File: src/rtl/cpu_pkg.sv
// cpu_pkg: types and constants shared by the PC register, fetch unit and decode
package cpu_pkg;
  localparam logic [31:0] PC_RESET = 32'h0000_3000;
  typedef enum logic [1:0] {IDLE, WAIT, DROP} fetch_state_t;
  typedef struct packed {
    logic [31:0] pc;
    logic [31:0] instr;
    logic        exc;
  } fetch_entry_t;
endpackage

File: src/rtl/fetch_fifo.sv
// fetch_fifo: DEPTH-entry synchronous FIFO of fetched {pc, instr, exc} entries; head reads zero when empty
module fetch_fifo
  import cpu_pkg::*;
#(
  parameter int DEPTH = 2
) (
  input  logic                         clk,
  input  logic                         reset,
  input  logic                         push,
  input  logic                         pop,
  input  logic                         clear,
  input  fetch_entry_t                 entry,
  output logic [$clog2(DEPTH+1)-1:0]   count,
  output fetch_entry_t                 head
);
  localparam int PW = $clog2(DEPTH);
  localparam int CW = $clog2(DEPTH + 1);
  fetch_entry_t mem_q [DEPTH];
  logic [PW-1:0] wr_q, wr_d, rd_q, rd_d;
  logic [CW-1:0] cnt_q, cnt_d;
  always_comb begin
    wr_d = clear ? '0 : push ? wr_q + PW'(1) : wr_q;
    rd_d = clear ? '0 : pop ? rd_q + PW'(1) : rd_q;
    cnt_d = clear ? '0 : (push && !pop) ? cnt_q + CW'(1) : (pop && !push) ? cnt_q - CW'(1) : cnt_q;
  end
  always_ff @(posedge clk) begin
    if (!reset) begin
      wr_q <= '0;
      rd_q <= '0;
      cnt_q <= '0;
    end else begin
      wr_q <= wr_d;
      rd_q <= rd_d;
      cnt_q <= cnt_d;
    end
  end
  always_ff @(posedge clk)
    if (push && !clear) mem_q[wr_q] <= entry;
  assign count = cnt_q;
  assign head = (cnt_q != '0) ? mem_q[rd_q] : '0;
endmodule

File: src/rtl/fetch_unit.sv
// fetch_unit: issues imem reads for the current PC, buffers {pc, instr} for decode, squashes on redirect
module fetch_unit
  import cpu_pkg::*;
#(
  parameter int          DEPTH  = 2,
  parameter int          ADDR_W = 10,
  parameter logic [31:0] BASE   = PC_RESET
) (
  input  logic              clk,
  input  logic              reset,
  input  logic [31:0]       pc_i,
  input  logic              redirect,
  output logic              pc_advance,
  output logic              imem_req,
  output logic [ADDR_W-1:0] imem_addr,
  input  logic              imem_ack,
  input  logic [31:0]       imem_rdata,
  output logic              out_valid,
  input  logic              out_ready,
  output logic [31:0]       out_pc,
  output logic [31:0]       out_instr,
  output logic              out_exc
);
  localparam int CW = $clog2(DEPTH + 1);
  fetch_state_t state_q, state_d;
  logic [31:0] pc_q, pc_d, fetch_pc;
  logic [CW-1:0] count;
  fetch_entry_t head, entry;
  logic go, push, pop;
  // go reserves a FIFO slot at issue time, so a later push can never overflow
  always_comb begin
    go = reset && state_q == IDLE && count < CW'(DEPTH) && !redirect;
    fetch_pc = (state_q == IDLE) ? pc_i : pc_q;
    imem_addr = ADDR_W'((fetch_pc - BASE) >> 2);
    imem_req = reset && (state_q != IDLE || (go && pc_i[1:0] == 2'b00));
    push = (go && pc_i[1:0] != 2'b00) || (reset && state_q == WAIT && imem_ack && !redirect);
    entry = (state_q == IDLE) ? '{pc: pc_i, instr: 32'h0, exc: 1'b1} : '{pc: pc_q, instr: imem_rdata, exc: 1'b0};
    pc_d = go ? pc_i : pc_q;
    state_d = (state_q == IDLE) ? (imem_req ? WAIT : IDLE) : imem_ack ? IDLE : redirect ? DROP : state_q;
  end
  always_ff @(posedge clk) begin
    if (!reset) begin
      state_q <= IDLE;
      pc_q <= BASE;
    end else begin
      state_q <= state_d;
      pc_q <= pc_d;
    end
  end
  assign pop = out_valid && out_ready;
  assign pc_advance = push;
  fetch_fifo #(.DEPTH(DEPTH)) u_fifo (
    .clk   (clk),
    .reset (reset),
    .push  (push),
    .pop   (pop),
    .clear (redirect),
    .entry (entry),
    .count (count),
    .head  (head)
  );
  assign out_valid = count != '0;
  assign out_pc = head.pc;
  assign out_instr = head.instr;
  assign out_exc = head.exc;
endmodule

File: config.mk
export PLATFORM = asap7
export DESIGN_NAME = fetch_unit
export DESIGN_NICKNAME = d
export VERILOG_FILES = /design/src/rtl/cpu_pkg.sv /design/src/rtl/fetch_fifo.sv /design/src/rtl/fetch_unit.sv
export SDC_FILE = /design/constraint.sdc
export NUM_CORES = 1
export LEC_CHECK = 0
export BUFFER_PORTS_ARGS = -buffer_cell BUFx2_ASAP7_75t_R
export CORE_MARGIN = 2
export CORE_UTILIZATION = 40
export CORNER = BC
export CTS_CLUSTER_SIZE = 14
export DETAILED_ROUTE_END_ITERATION = 7
export MAX_ROUTING_LAYER = M5
export SKIP_LAST_GASP = 1
export SYNTH_ARGS = -nofsm -noshare
export SYNTH_HDL_FRONTEND = slang
export SYNTH_SLANG_ARGS = --single-unit
export TNS_END_PERCENT = 100
File: constraint.sdc
# times in ps, capacitances in fF
create_clock -name clk -period 430 [get_ports clk]
set_input_delay 43 -clock clk [delete_from_list [all_inputs] [get_ports clk]]
set_output_delay 43 -clock clk [all_outputs]
set_load 10 [all_outputs]
==> results of run 1 <==
## sequential cells by signal, indices dropped and copies added, names as in the netlist, named ones only
register and count:
u_fifo.mem_q 130, pc_q 32, state_q 2, u_fifo.count 2, u_fifo.rd_q 1, u_fifo.wr_q 1
## cell usage in the layout (no fill, tap or decap), drive strengths merged
cell and n:
OA33 1, CKINVDC 1, OR2 36, NOR2 1
AND3 5, BUF 236, OR4 66, NOR3 1
AND2 13, OR5 1, AO21 4, OA211 98
INV 144, AO221 64, AOI21 3, NAND2 133
AND4 2, OAI21 67, DFFHQN 169, OR3 5
OA21 70, AND5 2
## path summary, 6_finish.rpt
path,startpoint,endpoint,slack [ps],depth (start not counted)
min reg2reg,u_fifo.mem_q[1][32],u_fifo.mem_q[1][32],35,1
min,imem_rdata[25],u_fifo.mem_q[1][26],3,4
max,state_q[0],pc_advance,85,4
max reg2reg,state_q[0],u_fifo.mem_q[0][42],137,5
## cell type report
class / count / area (sq um)
sequential: 169 / 49.3
tap: 130 / 3.79
inverter: 137 / 6.08
timing repair buffer: 212 / 16.0
clock inverter: 8 / 1.02
clock buffer: 24 / 5.06
multi-input combinational: 572 / 61.0
fill: 1617 / 168
## cell usage after synthesis
cell / number / area (sq um)
OA211x2: 98 / 11.4
OA33x2: 1 / 0.146
INVx6: 1 / 0.117
AND3x1: 5 / 0.437
AO221x1: 64 / 9.33
INVx1: 136 / 5.95
AOI21x1: 3 / 0.350
DFFHQNx1: 169 / 49.3
BUFx2: 83 / 6.05
NOR2x1: 1 / 0.0875
AO21x1: 4 / 0.350
OR5x2: 1 / 0.131
OA21x2: 70 / 7.14
AND5x1: 2 / 0.233
BUFx12f: 8 / 2.10
OAI21x1: 67 / 7.81
OR3x1: 5 / 0.437
OR4x1: 66 / 6.74
OR2x2: 36 / 3.15
BUFx3: 13 / 1.14
AND2x2: 13 / 1.14
BUFx6f: 2 / 0.292
NAND2x1: 133 / 11.6
NOR3x1: 1 / 0.160
AND4x1: 2 / 0.204
## power by group through the flow
stage / registers [mW] / clock network [mW] / logic (mW)
final: 0.809 / 0.595 / 0.290
after global routing: 0.814 / 0.619 / 0.307
after CTS: 0.810 / 0.601 / 0.291
after detailed placement: 0.829 / 0 / 0.280
after global placement: 0.828 / 0 / 0.278
after floorplan: 0.822 / 0 / 0.247
## worst min-delay path, delay by kind of cell
kind	cells	cell delay, ps
buffers and inverters	2	17
and+or+nand+nor	1	12
AOI/OAI and AO/OA	1	5
## metrics by stage
stage / worst slack (ps) / area [sq um]
floorplan: 208 / 126
global placement: 141 / 132
detailed placement: 139 / 132
CTS: 81.9 / 142
global route: 71.2 / 142
finish: 85.2 / 142
## per-layer routing
metal	track usage, %	share of wire (%)
M2	17.0	42
M3	13.7	46
M4	2.43	7.8
M5	2.36	4.3
M6	-	0
M7	-	0
## cell families after synthesis
family,synth area share [%]
compound gates,29.1
buf+inv,12.4
flops,39.2
simple gates,19.3
## repair_timing
item | CTS | global route
hold buffers | 50 | 2
endpoints found under the setup margin | 0 | 0
hold endpoints to repair | 70 | 2
==> results_dict.tcl, run 1 <==
set metrics [dict create \
    maxCapViolCount 0 \
    status "completed" \
    cp-start-kind "flop" \
    cts_resized 0 \
    first_iter_violations 261 \
    port_buffers 146 \
    routed_wirelength_mm 2.91 \
    worst_pin_slew_ps 212 \
    grt_max_degree 70 \
    grt.total_usage_pct 9.47 \
    switching_share_pct 26.6 \
    drive_gt1_share_pct 41.8 \
    p_leak_nw 89.1 \
    seq_area_frac_synth_pct 39.2 \
    ir_drop_v 0.00378 \
    clkPwrFrac_pct 35.1 \
    slew_viol_final 0 \
    dieArea_sq_um 472 \
    fin_setup_tns_ps 0 \
    crit_family "simple AND/OR/NAND/NOR gates" \
    place_congestion 0.564 \
    finalNetCount 1178 \
    cts_tree "built" \
    io_pins 147 \
    hold_slack_ps 2.91 \
    ys_types 25 \
    syn_nets 1053 \
    setup_viol 0 \
    ys_ff_latch 169 \
    cpPeakStageDelay_ps 76 \
    syn_to_final_growth_pct 13.1 \
    clkTransAtPathRegs_ps 14 \
    slowest_stage "OR4x1" \
    fmax_mhz 2900 \
    grt_pass1_vias 8433 \
    clock_path_buffers 2 \
    critical_path_class "flop to primary output" \
    finish.utilization_pct 45.9 \
    routed-wl-m3_mm 1.33 \
    clock_latency_ps 64 \
    arrival_ps 302 \
    path_max_fanout 35 \
    required_ps 387 \
    core.rowCount 65 \
    cts_setup_buffers 0 \
    totalPowerFinal_mw 1.69 \
    slew_headroom_pct 33.8 \
    gr-total-overflow 0 \
    crit_chain "NAND2x2 -> OR4x1 -> NAND2x1 -> BUFx2" \
    synth_cells 984 \
    fin_crit_ps 345 \
    p_comb_share_pct 17.1 \
    m2_length_mm 1.23 \
    grt_pass1_wl_mm 4.48 \
    cts_root_buf "BUFx4" \
    wl_m4_um 227 \
    rsz0062_at_grt "false" \
    via_count 9119 \
    start_util_pct 40.6 \
    diodes 0 \
    period_share_pct 80.2 \
    vias_per_cell 7.28 \
    skew_ps 4.12 \
    ctsHtreeMaxLevel 4 \
    drc_errors 0 \
    avgSynthCellArea_sq_um 0.128 \
    critPathBufInv 1 \
    hold_viol 0 \
    clock-sinks 169 \
    first_pass_iters 4 \
    cts_made_buffers 17 \
    syn_area_sq_um 126 \
    final_cells 1252 \
    worstSetupEndpointType "primary output" \
    dp_hpwl_mm 1.83 \
    yosysWarnings 1 \
    wl_per_cell_um 2.33 \
    core-area_sq_um 310 \
    power.switching_mw 0.451 \
    die_h_um 21.7 \
    die_w_um 21.7 \
    p_per_area_nw_per_um2 11900 \
    sequentialPowerShare_pct 47.7 \
    place_inst 1168 \
    ant_nets 0 \
    p_int_mw 1.24 \
    holdCritPathClass "input pin to flop" \
]
Note: power is estimated with default switching activity, not from simulation.
==> run 2, diff against run 1 <==
clock period = 310 ps   (was 430 ps; I/O delays follow)
==> run 2 against run 1 <==
Against the previous run: worst hold slack improved by 0.098 ps; clock-buffer cell count rose by 1; non-clock buffer count up 75; setup slack got worse by 71 ps; core utilization is 1.9 points higher; total power rose by 42%; highest routed layer unchanged; routed wire length increased by 2.0%; largest cell class unchanged; critical path depth up 1; first-iteration DRC count grew 11%.
==> results_dict.tcl, run 2 (synthesized netlist as in run 1, its figures left out) <==
set metrics [dict create \
    cts_root_buf "BUFx4" \
    grt_max_degree 71 \
    clkTransAtPathRegs_ps 13 \
    critPathBufInv 2 \
    final_cell_mix "BUFx2, DFFHQNx1, INVx1" \
    clock_path_buffers 2 \
    first_pass_iters 5 \
    fin_crit_ps 296 \
    place_inst 1174 \
    rsz0062_at_grt "false" \
    clock_latency_ps 65 \
    grt_use_m4_pct 2.55 \
    grt_pass1_wl_mm 4.54 \
    port_buffers 146 \
    dp_hpwl_mm 1.86 \
    final_cells 1327 \
    finalNetCount 1253 \
    cts_made_buffers 17 \
    regMostFlops "u_fifo.mem_q" \
    cts_setup_buffers 0 \
    die_w_um 21.7 \
    core.rowCount 65 \
    largest_reg_flops 130 \
    skew_ps 4.89 \
    grt.total_usage_pct 9.61 \
    p_leak_nw 93.5 \
    grtUsagem3_pct 14.3 \
    dpl_cell_area_sq_um 133 \
    ir_drop_v 0.00518 \
    stdcell_area_sq_um 148 \
    maxCapViolCount 0 \
    slowest_stage "DFFHQNx1" \
    required_ps 279 \
    arrival_ps 265 \
    start_util_pct 40.6 \
    die_h_um 21.7 \
    core-area_sq_um 310 \
    hold_viol 0 \
    ctsHtreeMaxLevel 4 \
    diodes 0 \
    crit_family "simple AND/OR/NAND/NOR gates" \
    holdCritPathClass "input pin to flop" \
    first_iter_violations 291 \
    slew_headroom_pct 49.4 \
    worst_pin_slew_ps 162 \
    use_m2_pct 16.9 \
    fin_setup_tns_ps 0 \
    grt_pass1_vias 8688 \
    ant_nets 0 \
    drc_errors 0 \
    status "completed" \
    vias_per_cell 7.16 \
    cpPeakStageDelay_ps 52 \
    critical_path_class "flop to primary output" \
    wl_per_cell_um 2.24 \
    cp-start-kind "flop" \
    gr-total-overflow 0 \
    place_congestion 0.561 \
    busiest_layer "M2" \
    dieArea_sq_um 472 \
    worstSetupEndpointType "primary output" \
    reg_top3 "u_fifo.mem_q (130), pc_q (32)" \
    path_max_fanout 40 \
    slew_viol_final 0 \
    period_share_pct 95.6 \
    crit_chain "NAND2x2 -> BUFx4 -> OR2x2 -> AND2x2 -> BUFx2" \
    via_count 9500 \
    layout.cells.most_common "BUFx2" \
    setup_viol 0 \
    cts_tree "built" \
    syn_to_final_growth_pct 17.8 \
    drive_gt1_share_pct 45.4 \
    io_pins 147 \
    clock-sinks 169 \
    routed_wirelength_mm 2.97 \
    p_per_area_nw_per_um2 16300 \
    fmax_mhz 3370 \
]
## run 2: cell types whose count changed in the layout (fill, tap and decap cells not counted), sizes merged
cell / delta
BUF: +76
CKINVDC: -1
## run 2: report_power, final
| group | switching [mW] | leakage, nW | total [mW] | internal (mW) |
|---|---|---|---|---|
| clock network | 0.350 | 5.90 | 0.867 | 0.517 |
| registers | 0.0798 | 26.3 | 1.12 | 1.04 |
| logic | 0.202 | 61.3 | 0.425 | 0.223 |
| total | 0.631 | 93.5 | 2.41 | 1.78 |
## run 2: layout make-up
cell class	instances	area, sq um
Inverter	137	6.08
Clock inverter	7	0.744
Tap cell	130	3.79
Fill cell	1609	162
Clock buffer	25	5.50
Sequential cell	169	49.3
Timing Repair Buffer	287	21.8
Multi-Input combinational cell	572	61.0
## run 2: routing by layer
layer	part of all wire (%)	wire, um	up-vias
M1	-	-	3812
M2	42	1230	5168
M3	46	1380	424
M4	8.1	240	96
M5	3.9	117	0
M6	0	0	0
M7	0	0	-
## run 2: repair_timing
item / in CTS / in global routing
resized for setup: 0 / 1
setup endpoints to repair: 0 / 2
hold buffers: 119 / 2
hold endpoints to repair: 100 / 3
## run 2: path summary, 6_finish.rpt
check	startpoint	endpoint	slack [ps]	depth (start not counted)
worst max-delay path	state_q[0]	imem_addr[6]	14	5
worst min-delay path	imem_rdata[31]	u_fifo.mem_q[1][32]	3	5
worst max register to register	state_q[1]	u_fifo.mem_q[0][27]	68	5
worst min register to register	u_fifo.mem_q[1][6]	u_fifo.mem_q[1][6]	35	1
## run 2: tightest hold or removal path, cell delays in order
cell and delay, ps:
BUFx2 10, BUFx2 12, INVx1 6, OR4x1 12, OAI21x1 5
## run 2: through the flow
stage               power [mW]  worst slack (ps)  hold WS [ps]  util, %
detailed placement        1.54              75.3          34.9     42.9
floorplan                 1.48               104          34.0        -
global placement          1.54              75.2          34.5     42.9
global route              2.48              2.38        0.0870     47.8
CTS                       2.42              17.1         0.105     47.8
finish                    2.41              13.7          3.01     47.8
==> run 3, diff against run 2 <==
--- a/config.mk
+++ b/config.mk
@@ -10,4 +10,5 @@
 export CORE_UTILIZATION = 40
 export CORNER = BC
+export CTS_BUF_LIST = BUFx4_ASAP7_75t_R BUFx8_ASAP7_75t_R BUFx16f_ASAP7_75t_R
 export CTS_CLUSTER_SIZE = 14
 export DETAILED_ROUTE_END_ITERATION = 7
==> constraint.sdc (replaced) <==
# times in ps, capacitances in fF
create_clock -name clk -period 310 [get_ports clk]
set_input_delay 31 -clock clk [delete_from_list [all_inputs] [get_ports clk]]
set_output_delay 31 -clock clk [all_outputs]
set_load 2 [all_outputs]
==> run 3 against run 2 <==
Against the previous run: combinational power is 0.9% lower; largest power group unchanged; clock power is 15% higher; core utilization is 2.8 points higher; via count is 3.3% higher; clock skew is 2.0 ps higher; setup slack worse by 2.2 ps.
==> results_dict.tcl, run 3 (synthesized netlist as in run 1, its figures left out) <==
set metrics [dict create \
    grt_pass1_wl_mm 4.67 \
    switching_share_pct 27.6 \
    gr-total-overflow 0 \
    via_count 9814 \
    clock_path_buffers 2 \
    die_h_um 21.7 \
    rsz0062_at_grt "false" \
    cts_root_buf "BUFx4" \
    io_pins 147 \
    p_leak_nw 99.2 \
    worstSetupEndpointType "primary output" \
    period_share_pct 96.3 \
    drc_errors 0 \
    clkTransAtPathRegs_ps 15 \
    cp-start-kind "flop" \
    wl_per_cell_um 2.12 \
    die_w_um 21.7 \
    cts_tree "built" \
    syn_to_final_growth_pct 24.7 \
    drive_gt1_share_pct 49.3 \
    clock_latency_ps 80 \
    port_buffers 146 \
    ctsHtreeMaxLevel 4 \
    grt.total_usage_pct 9.78 \
    reg_top3 "u_fifo.mem_q (130), pc_q (32)" \
    grt_pass1_vias 9246 \
    worst_pin_slew_ps 169 \
    required_ps 279 \
    power.switching_mw 0.699 \
    slew_viol_final 0 \
    final_cell_mix "BUFx2, DFFHQNx1, INVx1" \
    first_pass_iters 5 \
    fmax_mhz 3350 \
    status "completed" \
    fin_setup_tns_ps 0 \
    p_per_area_nw_per_um2 16200 \
    arrival_ps 268 \
    clkPwrFrac_pct 39.2 \
    slew_headroom_pct 47.0 \
    routed_wirelength_mm 3.00 \
    ir_drop_v 0.00692 \
    layout.cells.most_common "BUFx2" \
    sequentialPowerShare_pct 44.2 \
    dieArea_sq_um 472 \
    finalNetCount 1340 \
    n_fill_cell 1652 \
    cts_made_buffers 17 \
    first_iter_violations 269 \
    maxCapViolCount 0 \
    place_congestion 0.567 \
    dp_hpwl_mm 1.87 \
    totalPowerFinal_mw 2.54 \
    start_util_pct 40.6 \
    regMostFlops "u_fifo.mem_q" \
    p_comb_share_pct 16.6 \
    ant_nets 0 \
    diodes 0 \
    vias_per_cell 6.94 \
    skew_ps 6.87 \
    path_max_fanout 42 \
    hold_viol 0 \
    critical_path_class "flop to primary output" \
    fin_crit_ps 299 \
    core.rowCount 65 \
    p_int_mw 1.84 \
    grt_max_degree 67 \
    holdCritPathClass "input pin to flop" \
    core-area_sq_um 310 \
    setup_viol 0 \
    largest_reg_flops 130 \
    clock-sinks 169 \
]
-- run 3: cell types whose count changed in the layout (fill, tap and decap cells not counted), moves of 2 or more --
| cell | delta |
|---|---|
| DFFHQNx1 | -2 |
| INVx5 | -2 |
| BUFx12 | -2 |
| CKINVDCx6p67 | +4 |
| BUFx24 | -3 |
| BUFx4f | -2 |
| DFFHQNx2 | +2 |
| BUFx16f | +16 |
| BUFx10 | -16 |
| INVx8 | +2 |
| BUFx2 | +85 |
-- run 3: area by class of cell --
type / instances / area, sq um / area share (%)
clock buffer: 17 / 5.23 / 3.34
clock inverter: 15 / 3.24 / 2.06
inverter: 137 / 6.08 / 3.87
multi-input combinational: 572 / 61.0 / 38.9
sequential: 169 / 49.4 / 31.5
tap: 130 / 3.79 / 2.42
timing repair buffer: 374 / 28.2 / 18.0
-- run 3: worst paths after layout --
kind | from | to | slack [ps] | cells after the start
max reg2reg | state_q[0] | u_fifo.mem_q[1][64] | 76 | 5
max | flop | out_pc[1] | 11 | 3
min | imem_rdata[21] | u_fifo.mem_q[1][22] | 0.9 | 7
min reg2reg | u_fifo.mem_q[1][5] | u_fifo.mem_q[1][5] | 35 | 1
-- run 3: through the flow --
| step | instance area [sq um] | hold slack, ps | setup slack, ps | utilization [%] | instances |
|---|---|---|---|---|---|
| finish | 157 | 0.906 | 11.4 | 50.6 | 1414 |
| global route | 157 | 0.0752 | 1.10 | 50.6 | 1414 |
| CTS | 156 | 1.45 | 11.4 | 50.5 | 1410 |
| detailed placement | 133 | 34.9 | 63.5 | 43.0 | 1175 |
| global placement | 133 | 34.6 | 64.0 | 43.0 | 1175 |
| floorplan | 126 | 34.0 | 119 | - | 984 |
-- run 3: per-layer routing --
layer,wire length [um],share of wire [%],global-route usage [%]
M2,1230,41,16.7
M3,1460,48,15.3
M4,219,7.3,2.34
M5,96,3.2,1.99
M6,0,0,-
M7,0,0,-
-- run 3: timing repair --
item                                    4_1_cts  5_1_grt
hold buffers                                203        3
endpoints found under the setup margin        0       19
setup buffers                                 0        1
hold endpoints to repair                    165        3
resized for setup                             0        5
-- run 3: power groups by stage --
| stage | clock (mW) | combinational (mW) | sequential, mW |
|---|---|---|---|
| finish | 0.994 | 0.421 | 1.12 |
| floorplan | 0 | 0.314 | 1.14 |
| detailed placement | 0 | 0.362 | 1.15 |
| global placement | 0 | 0.361 | 1.15 |
| global route | 1.03 | 0.445 | 1.13 |
| CTS | 1.00 | 0.421 | 1.12 |
-- run 3: worst max-delay path, cell delays in order, from the launching register on --
cell	delay [ps]
DFFHQNx3	68
BUFx6f	26
OA211x2	41
BUFx2	16
